File: src/rtl/input_fm_reader.sv
// input_fm_reader: walks a 4-bank input feature-map tile and streams 4-word beats over valid/ready.
// Optional stall counter output enabled by defining INPUT_FM_READER_STALL_CNT_EN.
module input_fm_reader #(
    parameter int AW = 16,
    parameter int DW = 32,
    parameter int Tm = 16,
    parameter int Tr = 64,
    parameter int Tc = 16
) (
    input  logic            clk,
    input  logic            rst_n,
    input  logic            start,
    output logic            busy,
    output logic            done,
    output logic [AW-1:0]   rd_addr0,
    output logic [AW-1:0]   rd_addr1,
    output logic [AW-1:0]   rd_addr2,
    output logic [AW-1:0]   rd_addr3,
    input  logic [DW-1:0]   rd_data0,
    input  logic [DW-1:0]   rd_data1,
    input  logic [DW-1:0]   rd_data2,
    input  logic [DW-1:0]   rd_data3,
    output logic [4*DW-1:0] out_data,
    output logic            out_valid,
    input  logic            out_ready,
    output logic            out_last
`ifdef INPUT_FM_READER_STALL_CNT_EN
    ,
    output logic [31:0]     stall_cnt
`endif
);
    localparam int P  = Tr * Tc;
    localparam int N  = Tm / 4 * P;
    localparam int PW = $clog2(P);
    localparam int BW = $clog2(N + 1);

    typedef enum logic [1:0] {S_IDLE, S_RUN, S_DRAIN, S_DONE} state_t;

    state_t          state_q, state_d;
    logic            busy_q, busy_d, done_q, done_d;
    logic [AW-1:0]   addr_q [4];
    logic [AW-1:0]   addr_d [4];
    logic [AW-1:0]   nxt_q, nxt_d, cur;
    logic [PW-1:0]   pos_q, pos_d, cur_pos;
    logic [BW-1:0]   beat_q, beat_d, cur_beat;
    logic            iss_q, iss_d, iss_last_q, iss_last_d;
    logic            ret_q, ret_d, ret_last_q, ret_last_d;
    logic [4*DW:0]   mem_q [3];
    logic [4*DW:0]   mem_d [3];
    logic [4*DW:0]   head;
    logic [1:0]      wp_q, wp_d, rp_q, rp_d, cnt_q, cnt_d;
    logic            first, issue, last_beat, pop;
    logic [2:0]      occ;

    assign head      = mem_q[rp_q];
    assign out_valid = cnt_q != 2'd0;
    assign out_data  = head[4*DW-1:0];
    assign out_last  = out_valid & head[4*DW];
    assign busy      = busy_q;
    assign done      = done_q;
    assign rd_addr0  = addr_q[0];
    assign rd_addr1  = addr_q[1];
    assign rd_addr2  = addr_q[2];
    assign rd_addr3  = addr_q[3];

    always_comb begin
        pop       = out_valid && out_ready;
        // occupancy after this cycle's pop: buffered beats plus reads on the bus and returning
        occ       = 3'(cnt_q) + 3'(iss_q) + 3'(ret_q) - 3'(pop);
        first     = state_q == S_IDLE && start;
        issue     = first || (state_q == S_RUN && occ < 3'd3);
        cur       = first ? '0 : nxt_q;
        cur_pos   = first ? '0 : pos_q;
        cur_beat  = first ? '0 : beat_q;
        last_beat = cur_beat == BW'(N - 1);
        state_d   = first ? S_RUN
                  : (state_q == S_RUN && issue && last_beat) ? S_DRAIN
                  : (state_q == S_DRAIN && occ == 3'd0) ? S_DONE
                  : (state_q == S_DONE) ? S_IDLE
                  : state_q;
        done_d    = state_q == S_DRAIN && occ == 3'd0;
        busy_d    = first || (busy_q && !done_d);
        for (int i = 0; i < 4; i++)
            addr_d[i] = issue ? cur + AW'(i * P) : addr_q[i];
        // crossing into the next channel group skips the three other channels held in each bank
        nxt_d      = !issue ? nxt_q : (cur_pos == PW'(P - 1)) ? cur + AW'(3 * P + 1) : cur + AW'(1);
        pos_d      = issue ? cur_pos + PW'(1) : pos_q;
        beat_d     = issue ? cur_beat + BW'(1) : beat_q;
        iss_d      = issue;
        iss_last_d = issue && last_beat;
        ret_d      = iss_q;
        ret_last_d = iss_last_q;
        for (int i = 0; i < 3; i++)
            mem_d[i] = (ret_q && wp_q == 2'(i)) ? {ret_last_q, rd_data3, rd_data2, rd_data1, rd_data0} : mem_q[i];
        wp_d  = !ret_q ? wp_q : (wp_q == 2'd2) ? 2'd0 : wp_q + 2'd1;
        rp_d  = !pop ? rp_q : (rp_q == 2'd2) ? 2'd0 : rp_q + 2'd1;
        cnt_d = cnt_q + 2'(ret_q) - 2'(pop);
    end

    always_ff @(posedge clk or negedge rst_n) begin
        if (!rst_n) begin
            state_q    <= S_IDLE;
            busy_q     <= 1'b0;
            done_q     <= 1'b0;
            addr_q     <= '{default: '0};
            nxt_q      <= '0;
            pos_q      <= '0;
            beat_q     <= '0;
            iss_q      <= 1'b0;
            iss_last_q <= 1'b0;
            ret_q      <= 1'b0;
            ret_last_q <= 1'b0;
            mem_q      <= '{default: '0};
            wp_q       <= '0;
            rp_q       <= '0;
            cnt_q      <= '0;
        end else begin
            state_q    <= state_d;
            busy_q     <= busy_d;
            done_q     <= done_d;
            addr_q     <= addr_d;
            nxt_q      <= nxt_d;
            pos_q      <= pos_d;
            beat_q     <= beat_d;
            iss_q      <= iss_d;
            iss_last_q <= iss_last_d;
            ret_q      <= ret_d;
            ret_last_q <= ret_last_d;
            mem_q      <= mem_d;
            wp_q       <= wp_d;
            rp_q       <= rp_d;
            cnt_q      <= cnt_d;
        end
    end

`ifdef INPUT_FM_READER_STALL_CNT_EN
    logic [31:0] stall_q, stall_d;

    assign stall_cnt = stall_q;

    always_comb begin
        stall_d = first ? '0
                : (out_valid && !out_ready && stall_q != '1) ? stall_q + 32'd1
                : stall_q;
    end

    always_ff @(posedge clk or negedge rst_n) begin
        if (!rst_n)
            stall_q <= '0;
        else
            stall_q <= stall_d;
    end
`endif
endmodule

File: config.mk
export PLATFORM = asap7
export DESIGN_NAME = input_fm_reader
export DESIGN_NICKNAME = d
export VERILOG_FILES = /design/src/rtl/input_fm_reader.sv
export SDC_FILE = /design/constraint.sdc
export NUM_CORES = 1
export LEC_CHECK = 0
export BUFFER_PORTS_ARGS = -buffer_cell BUFx2_ASAP7_75t_R
export CAP_MARGIN = 20
export CORE_ASPECT_RATIO = 1.75
export CORE_UTILIZATION = 60
export CORNER = TC
export CTS_BUF_LIST = BUFx4_ASAP7_75t_R
export DETAILED_ROUTE_END_ITERATION = 8
export PLACE_DENSITY = 0.82
export SLEW_MARGIN = 0
export SYNTH_ARGS = -nofsm -noshare
export SYNTH_HDL_FRONTEND = slang
export SYNTH_SLANG_ARGS = --single-unit
File: constraint.sdc
# times in ps, capacitances in fF
create_clock -name clk -period 660 [get_ports clk]
set_clock_uncertainty 10 [all_clocks]
set_input_delay 132 -clock clk [delete_from_list [all_inputs] [get_ports clk]]
set_output_delay 132 -clock clk [all_outputs]
set_load 5 [all_outputs]
==> results of run 1 <==
-- path summary, 6_finish.rpt --
path	slack, ps	to
worst max-delay path	58	out_data[15]
worst min-delay path	20	mem_q[334]$_DFFE_PN0P_
worst max register to register	58	nxt_q[8]$_DFFE_PN0P_
worst min register to register	39	ret_last_q$_DFF_PN0_
max in group asynchronous	416	mem_q[18]$_DFFE_PN0P_
min in group clk	39	ret_last_q$_DFF_PN0_
-- cells in the mapped netlist, types with 2 or more instances --
cell	number	area, sq um
INVx2	2	0.117
AO31x2	2	0.467
OR3x1	20	1.75
BUFx6f	3	0.437
NAND3x1	2	0.321
AND4x1	2	0.204
AO21x1	399	34.9
AOI21x1	8	0.933
AND2x2	17	1.49
OR4x1	11	1.12
AND3x1	32	2.80
INVx1	187	8.18
NAND2x1	292	25.5
AO22x1	4	0.525
XNOR2x2	19	3.05
XOR2x2	6	0.962
OR5x1	6	0.700
BUFx2	192	14.0
OAI21x1	14	1.63
OA21x2	11	1.12
AO32x1	132	15.4
OA211x2	19	2.22
OAI22x1	4	0.583
DFFASRHQNx1	472	179
BUFx3	5	0.437
OR2x2	10	0.875
NOR2x1	394	34.5
NOR3x1	2	0.321
-- cell type report --
cell class | count | share of cell area, %
flip-flops and latches | 472 | 46.1
clock inverters | 6 | 0.0938
inverters | 189 | 2.15
repair buffers | 364 | 7.48
multi-input cells | 1413 | 34.1
tie cells | 472 | 5.32
well taps | 230 | 1.73
clock buffers | 116 | 3.05
-- per-layer routing --
layer,vias to the layer above,GRT usage [%],share of wire (%)
M7,-,0,0
M6,0,0,0.027
M5,4,3.40,3.2
M4,231,4.14,15
M3,2022,28.3,51
M2,12741,30.5,30
M1,8426,-,-
-- report_power, final --
part           internal [W]  leakage (nW)  switching [W]  total, W
Combinational       0.00113           138        0.00159   0.00272
Clock              0.000313          14.2       0.000290  0.000603
Sequential          0.00138          80.4       0.000327   0.00170
Total               0.00282           233        0.00221   0.00503
-- state kept, by name, indices dropped and copies added, names as in the netlist, 2 cells and up --
signal    count
state_q       2
rd_addr2     16
rp_q          2
pos_q        10
cnt_q         2
wp_q          2
rd_addr1      6
rd_addr3      5
nxt_q        16
rd_addr0      5
beat_q       13
mem_q       387
-- stage by stage --
stage          setup slack [ps]  hold slack (ps)  area, sq um  power, W  utilization, %
2_1_floorplan              94.1             36.6          355   0.00392               -
3_3_place_gp               38.2             41.0          376   0.00437            67.9
3_5_place_dp               31.6             42.4          376   0.00442            67.9
4_1_cts                    58.4             26.0          388   0.00502            70.1
5_1_grt                    36.1             15.2          388   0.00520            70.2
6_report                   57.6             19.7          388   0.00503            70.2
-- kinds of logic (layout without fill, tap and decap cells) --
| family | Yosys count | after routing | share of synthesized area, % |
|---|---|---|---|
| xor gates and xnor gates | 25 | 25 | 1.20 |
| and+or+nand+nor | 789 | 789 | 20.8 |
| adders and majority gates | 1 | 1 | 0.0610 |
| AOI/OAI and AO/OA | 598 | 598 | 17.5 |
| DFF | 472 | 472 | 53.5 |
| other | 1 | 472 | 0.0131 |
| buffers and inverters | 389 | 675 | 6.92 |
==> run metrics, run 1 <==
run status completed; highest clock rate ~1700 MHz; syn avg cell area 0.147 sq um; CP peak stage delay a little under 90 ps; Critical Path Source rp_q[0]$_DFFE_PN0P_; Crit Path Max Fanout 98; final max-slew violation count 0; M3 routed WL roughly 3.8 mm; min cycle time layout 602 ps; M4 Wirelength 1.14 mm; clock-pin slew on the worst setup and hold paths 19 ps; asr flop ratio synth 100%; DRT antenna net count 0; n_diodes 0; area of the multi-input gates 133 sq um; H-tree depth 3; chip width 19.9 microns; Pre-antenna DRT Iters 6; Root Driver BUFx4; Worst Reg2Reg Path Length in Cells 11; MaxCap Viol Count 0; setup_tns 0 ps; core area around 550 sq um; post-DP HPWL 4.77 mm; P&R area growth vs syn 16.1%; CP top delay family buffers and inverters; CP cell instances BUFx10 > BUFx3 > NAND2x1 > AO32x1 > BUFx2; CP Depth 5; total number of vias between 20000 and 25000; largest net degree at the start of global routing 132; Vias per Instance between 7 and 8; # fillers 2828; reg2reg start cnt_q[1]$_DFF_PN0_; CTS buffer count 74; yosys warns 1; most frequent cells in the layout DFFASRHQNx1 (472), TIEHIx1 (472), AO21x1 (399), NOR2x1 (394), BUFx2 (326); Final nets 3119; GR Overflow Total 0; GP Congestion about 0.58; Routed wire per std cell around 2.3 microns; non-filler cells, final about 3300; CTS tree built; initial DRC count between 600 and 700; Yosys cell types 36; CP startpoint kind flip-flop; peak supply drop 6130 uV; power density cells 13000 nW/um^2; Placed Cells 3139; Final setup viols 0; clock sinks 472; Synth Register Bits 472; postcts setup bufs 0; top_reg_cell synth DFFASRHQNx1; Crit path arrival time 460 ps; post-CTS sizing 0; Top-Level Pins 328; initial core utilization approximately three fifths; layout cell share with drive strength beyond 1 19.0%; vias in the first global route 22182; relative slew slack ~6.0%; All-Layer GR Usage 13.5%; RSZ-0062 raised after global routing no; WP buf/inv 3; WP data required between 500 and 600 ps; die area 660 sq um; Synth Instances 2275; Die H ~33 microns; register area 179 sq um; hold_buf cts 0; Fin. Hold Viols 0; Cell Rows about 120; # DRC 0; CP Class reg -> out; CTS Buffer Depth 3; total routed wirelength 7.41 mm; first-pass GRT wire length roughly 12 mm; fin crit share between 90% and 100%; Leak 233 nW; clock latency on the worst-skew pair 103 ps; worst slew pin tran roughly 300 ps; Slowest-stage cell, CP BUFx3; CP endpoint kind output port; wire length on M2 2.24 mm; register area share after synthesis 53.5%; Min-Delay Path Class in -> async; Synth Cell Area 335 sq um; PortBufs ~330
(Power assumes the default switching activity.)
==> run 2, diff against run 1 <==
--- a/config.mk
+++ b/config.mk
@@ -13,6 +13,7 @@
 export CTS_BUF_LIST = BUFx4_ASAP7_75t_R
 export DETAILED_ROUTE_END_ITERATION = 8
 export PLACE_DENSITY = 0.82
+export REMOVE_ABC_BUFFERS = 1
 export SLEW_MARGIN = 0
 export SYNTH_ARGS = -nofsm -noshare
 export SYNTH_HDL_FRONTEND = slang
==> run 2 against run 1 <==
Non-clock buffer count is 7 higher. Utilization hardly changed. Critical path depth rose by 6.
==> run metrics, run 2 (synthesis results as in run 1) <==
run status completed (unchanged); relative slew slack 19.1% (was 6.01%); most frequent cells in the layout DFFASRHQNx1 (472), TIEHIx1 (472), AO21x1 (399), NOR2x1 (394), BUFx2 (326) (unchanged); Die H 33.2 microns (unchanged); CTS Buffer Depth 3 (unchanged); initial core utilization 60.5% (unchanged); Min-Delay Path Class in -> async (unchanged); total routed wirelength 7.40 mm (was 7.41 mm); Util after Layout 70.2% (about the same); largest register by flop count mem_q (unchanged); peak supply drop 5290 uV (was 6130 uV); layout cell share with drive strength beyond 1 19.1% (was 19.0%); CP top delay family simple AND/OR/NAND/NOR gates (was buffers and inverters); Crit Path Max Fanout 12 (was 98); initial DRC count 647 (was 611); R2R Path End pos_q[9]$_DFFE_PN0P_ (was nxt_q[8]$_DFFE_PN0P_); max reg flops 387 (unchanged); post-DP HPWL 4.81 mm (was 4.77 mm); Pre-antenna DRT Iters 4 (was 6); Crit path arrival time 687 ps (was 460 ps); # DRC 0 (unchanged); Hold WS 34.6 ps (was 19.7 ps); chip width 19.9 microns (unchanged); DRT antenna net count 0 (unchanged); Final setup viols 0 (unchanged); Fin. Hold Viols 0 (unchanged); die area 660 sq um (unchanged); CP cell instances NAND2x1 > AND2x2 > XNOR2x2 > FAx1 > AOI221x1 > OR3x1 > OR3x1 > BUFx3 > OR5x1 > OR2x2 > XNOR2x2 (was BUFx10 > BUFx3 > NAND2x1 > AO32x1 > BUFx2); CP endpoint kind flip-flop (was output port); GR Overflow Total 0 (unchanged); fin crit share 92.8% (was 91.3%); clock latency on the worst-skew pair 104 ps (was 103 ps); Final nets 3126 (was 3119); Vias per Instance 7.19 (was 7.18); postcts setup bufs 0 (unchanged); WP buf/inv 1 (was 3); WP data required 734 ps (was 518 ps); GP Congestion 0.576 (was 0.584); CP peak stage delay 94 ps (was 88 ps); min cycle time layout 613 ps (was 602 ps); clock-pin slew on the worst setup and hold paths 19 ps (about the same); Comb power frac 54.2% (about the same); All-Layer GR Usage 13.4% (was 13.5%); Setup WS pre-CTS 27.9 ps (was 31.6 ps); CP Class reg -> reg (was reg -> out); H-tree depth 3 (unchanged); sw power 0.00221 W (about the same); CP startpoint kind flip-flop (unchanged); sequential share of power 34.0% (was 33.9%); n_diodes 0 (unchanged); largest net degree at the start of global routing 132 (unchanged); vias in the first global route 22490 (was 22182); total number of vias 23500 (was 23424); Clock Power Share 11.8% (was 12.0%); Top-Level Pins 328 (unchanged); RSZ-0062 raised after global routing no (unchanged); CTS tree built (unchanged); PortBufs 327 (unchanged); Slowest-stage cell, CP DFFASRHQNx1 (was BUFx3); post-CTS sizing 0 (unchanged); core area 553 sq um (unchanged); reg2reg start cnt_q[0]$_DFF_PN0_ (was cnt_q[1]$_DFF_PN0_); hold_buf cts 0 (unchanged); Tot Pwr 0.00502 W (was 0.00503 W); P&R area growth vs syn 16.1% (about the same); highest clock rate 1630 MHz (was 1660 MHz); Root Driver BUFx4 (unchanged); Worst Reg2Reg Path Length in Cells 11 (unchanged); MaxCap Viol Count 0 (unchanged); Leak 233 nW (about the same); Int Power 0.00281 W (was 0.00282 W); final max-slew violation count 0 (unchanged); first-pass GRT wire length 11.6 mm (about the same); power density cells 12900 nW/um^2 (was 13000 nW/um^2); switching share of power 44.0% (was 43.9%); clock sinks 472 (unchanged); PnR worst setup slack 47.3 ps (was 57.6 ps); register-to-register setup slack 47 ps (was 58 ps); worst slew pin tran 259 ps (was 301 ps); Cell Rows 115 (unchanged); Routed wire per std cell 2.26 microns (was 2.27 microns); CTS buffer count 74 (unchanged)
## run 2: cell count changes in the layout (fill, tap and decap cells not counted), sizes merged
cell | previous run | this run
INV | 195 | 197
BUF | 480 | 484
## run 2: per-layer routing
metal | global-route usage [%] | routed length (microns) | share of wire (%)
M7 | 0 | 0 | 0
M6 | 0 | 0 | 0
M5 | 3.54 | 248 | 3.4
M4 | 4.41 | 1190 | 16
M3 | 28.0 | 3750 | 51
M2 | 30.4 | 2210 | 30
## run 2: stage by stage
step / area, sq um / cells / setup TNS [ps]
after floorplan: 340 / 2546 / -342059
after global placement: 376 / 3146 / 0
after detailed placement: 376 / 3146 / 0
after CTS: 388 / 3267 / 0
after global routing: 388 / 3268 / 0
final: 388 / 3268 / 0
## run 2: worst register-to-register path: cells and delay by family, from the launching register on
kind            cells  stage delay, ps
compound gates      1              29
xor+xnor            2              69
fa+ha+maj           1              87
buf+inv             1              43
flops               1              94
simple gates        6             263
## run 2: worst max-delay path by stage
| stage | from | to | cells after the start |
|---|---|---|---|
| 4_1_cts | cnt_q[0]$_DFF_PN0_ | pos_q[9]$_DFFE_PN0P_ | 11 |
| 5_1_grt | cnt_q[0]$_DFF_PN0_ | rd_addr1[15]$_DFFE_PN0P_ | 11 |
| 3_3_place_gp | out_ready | rd_addr1[15]$_DFFE_PN0P_ | 11 |
| 6_report | cnt_q[0]$_DFF_PN0_ | pos_q[9]$_DFFE_PN0P_ | 11 |
| 2_1_floorplan | rp_q[0]$_DFFE_PN0P_ | out_data[0] | 3 |
| 3_5_place_dp | out_ready | nxt_q[8]$_DFFE_PN0P_ | 11 |
## run 2: cell type report
type	count	area, sq um
timing repair buffer	371	29.3
clock inverter	8	0.467
clock buffer	113	11.5
fill	2759	165
tie	472	20.6
sequential	472	179
multi-input combinational	1413	133
inverter	189	8.34
tap	230	6.71
## run 2: power by group through the flow
stage                     Clock (W)  Sequential (W)  Combinational, W
after floorplan                   0         0.00174           0.00234
after detailed placement          0         0.00172           0.00270
final                      0.000594         0.00171           0.00272
after CTS                  0.000598         0.00171           0.00271
after global placement            0         0.00171           0.00267
after global routing       0.000628         0.00173           0.00283
==> run 3, diff against run 2 <==
--- a/config.mk
+++ b/config.mk
@@ -8,11 +8,11 @@
 export BUFFER_PORTS_ARGS = -buffer_cell BUFx2_ASAP7_75t_R
 export CAP_MARGIN = 20
 export CORE_ASPECT_RATIO = 1.75
-export CORE_UTILIZATION = 60
+export CORE_UTILIZATION = 45
 export CORNER = TC
 export CTS_BUF_LIST = BUFx4_ASAP7_75t_R
 export DETAILED_ROUTE_END_ITERATION = 8
-export PLACE_DENSITY = 0.82
+export PLACE_DENSITY = 0.64
 export REMOVE_ABC_BUFFERS = 1
 export SLEW_MARGIN = 0
 export SYNTH_ARGS = -nofsm -noshare
==> run 3 against run 2 <==
Non-clock buffer count shrank 3. Maximum frequency grew 2.1%. First-iteration DRC count shrank 22%. Sequential cell count is the same. Count of clock-buffer cells in the layout is the same. Sequential power is essentially flat. Combinational power is essentially flat. Utilization shrank 17 points. Global-route usage shrank 2.5 points. Critical path type unchanged. Largest cell class unchanged.
==> run metrics, run 3 (synthesis results as in run 1) <==
run status completed (unchanged); total number of vias 23374 (was 23500); worst slew pin tran 313 ps (was 259 ps); Pre-antenna DRT Iters 4 (unchanged); WP data required 737 ps (was 734 ps); Final Cell Area 390 sq um (was 388 sq um); Worst Setup EP rd_addr1[15]$_DFFE_PN0P_ (was pos_q[9]$_DFFE_PN0P_); CP endpoint kind flip-flop (unchanged); clock latency on the worst-skew pair 107 ps (was 104 ps); power density cells 12900 nW/um^2 (about the same); R2R Path End rd_addr1[15]$_DFFE_PN0P_ (was pos_q[9]$_DFFE_PN0P_); relative slew slack 2.32% (was 19.1%); CP startpoint kind flip-flop (unchanged); reg2reg start cnt_q[1]$_DFF_PN0_ (was cnt_q[0]$_DFF_PN0_); Root Driver BUFx4 (unchanged); Final nets 3126 (unchanged); RSZ-0062 raised after global routing no (unchanged); chip width 22.6 microns (was 19.9 microns); fin crit share 90.9% (was 92.8%); H-tree depth 3 (unchanged); Leak 232 nW (was 233 nW); Min-Delay Path Class in -> async (unchanged); dpl cell area 377 sq um (was 376 sq um); clock sinks 472 (unchanged); # DRC 0 (unchanged); Critical Path Source cnt_q[1]$_DFF_PN0_ (was cnt_q[0]$_DFF_PN0_); post-DP HPWL 4.95 mm (was 4.81 mm); total routed wirelength 7.84 mm (was 7.40 mm); peak supply drop 5280 uV (was 5290 uV); initial DRC count 504 (was 647); Top-Level Pins 328 (unchanged); final max-slew violation count 0 (unchanged); Vias per Instance 7.07 (was 7.19); Fin. Hold Viols 0 (unchanged); Worst Reg2Reg Path Length in Cells 11 (unchanged); setup_tns 0 ps (unchanged); most frequent cells in the layout DFFASRHQNx1 (472), TIEHIx1 (472), AO21x1 (399), NOR2x1 (394), BUFx2 (327) (was DFFASRHQNx1 (472), TIEHIx1 (472), AO21x1 (399), NOR2x1 (394), BUFx2 (326)); Die H 38.1 microns (was 33.2 microns); core area 739 sq um (was 553 sq um); post-CTS sizing 0 (unchanged); CTS tree built (unchanged); Cell Rows 133 (was 115); vias in the first global route 22492 (was 22490); postcts setup bufs 0 (unchanged); CTS Buffer Depth 3 (unchanged); Crit Path Max Fanout 11 (was 12); Routed wire per std cell 2.37 microns (was 2.26 microns); hold_buf cts 0 (unchanged); clock-pin slew on the worst setup and hold paths 18 ps (was 19 ps); CTS buffer count 77 (was 74); first-pass GRT wire length 12.1 mm (was 11.6 mm); min cycle time layout 600 ps (was 613 ps); P&R area growth vs syn 16.4% (was 16.1%); MaxCap Viol Count 0 (unchanged); All-Layer GR Usage 10.9% (was 13.4%); max reg flops 387 (unchanged); initial core utilization 45.3% (was 60.5%); PortBufs 327 (unchanged); register-to-register setup slack 60 ps (was 47 ps); die area 861 sq um (was 660 sq um); n_diodes 0 (unchanged); largest register by flop count mem_q (unchanged); GP Congestion 0.562 (was 0.576); layout cell share with drive strength beyond 1 19.2% (was 19.1%); highest clock rate 1670 MHz (was 1630 MHz); Final setup viols 0 (unchanged); largest net degree at the start of global routing 138 (was 132); CP Class reg -> reg (unchanged); DRT antenna net count 0 (unchanged); GR Overflow Total 0 (unchanged); Crit path arrival time 677 ps (was 687 ps)
run 3: changes by cell type in the layout (fill, tap and decap cells not counted), sizes merged:
cell | before | now
INV | 197 | 204
BUF | 484 | 481
run 3: per-stage QoR:
| step | instances | power (W) | setup WS (ps) | hold slack (ps) | util, % |
|---|---|---|---|---|---|
| 2_1_floorplan | 2546 | 0.00408 | -1252 | 36.6 | - |
| 4_1_cts | 3307 | 0.00505 | 63.7 | 9.09 | 52.7 |
| 5_1_grt | 3308 | 0.00522 | 45.2 | 15.6 | 52.7 |
| 3_3_place_gp | 3179 | 0.00440 | 35.1 | 43.3 | 51.1 |
| 3_5_place_dp | 3179 | 0.00444 | 30.1 | 41.8 | 51.1 |
| 6_report | 3308 | 0.00503 | 59.8 | 30.5 | 52.7 |
run 3: layout make-up:
class,instances,area (sq um)
tie cells,472,20.6
inverters,189,8.34
repair buffers,368,29.0
multi-input cells,1413,133
clock inverters,15,0.875
well taps,266,7.76
flip-flops and latches,472,179
fillers,3814,349
clock buffers,113,11.5
run 3: report_power, final:
| part | internal, W | total [W] | switching [W] |
|---|---|---|---|
| clock network | 0.000308 | 0.000606 | 0.000298 |
| logic | 0.00113 | 0.00272 | 0.00160 |
| registers | 0.00138 | 0.00170 | 0.000324 |
run 3: per-layer routing:
layer | global-route usage, % | share of wire (%) | routed length [microns] | up-vias
M1 | - | - | - | 8443
M2 | 24.7 | 35 | 2740 | 13101
M3 | 22.4 | 50 | 3900 | 1584
M4 | 3.04 | 11 | 901 | 242
M5 | 3.38 | 3.8 | 294 | 2
M6 | 0 | 0 | 0 | 2
M7 | 0.0711 | 0.077 | 6 | -
run 3: worst min path at each step:
stage | from | endpoint | slack [ps]
2_1_floorplan | iss_last_q$_DFF_PN0_ | ret_last_q$_DFF_PN0_ | 37
5_1_grt | rst_n | mem_q[100]$_DFFE_PN0P_ | 16
3_3_place_gp | iss_last_q$_DFF_PN0_ | ret_last_q$_DFF_PN0_ | 43
3_5_place_dp | iss_last_q$_DFF_PN0_ | ret_last_q$_DFF_PN0_ | 42
4_1_cts | rst_n | mem_q[100]$_DFFE_PN0P_ | 9
6_report | rst_n | mem_q[358]$_DFFE_PN0P_ | 30
run 3: worst max-delay path: stages (launching register included):
cell	delay, ps
DFFASRHQNx1	91
NAND2x1	38
AND2x2	32
XNOR2x2	40
FAx1	91
INVx1	22
AND5x1	48
OR3x1	57
AND2x2	56
INVx2	29
OA211x2	47
AOI21x1	14
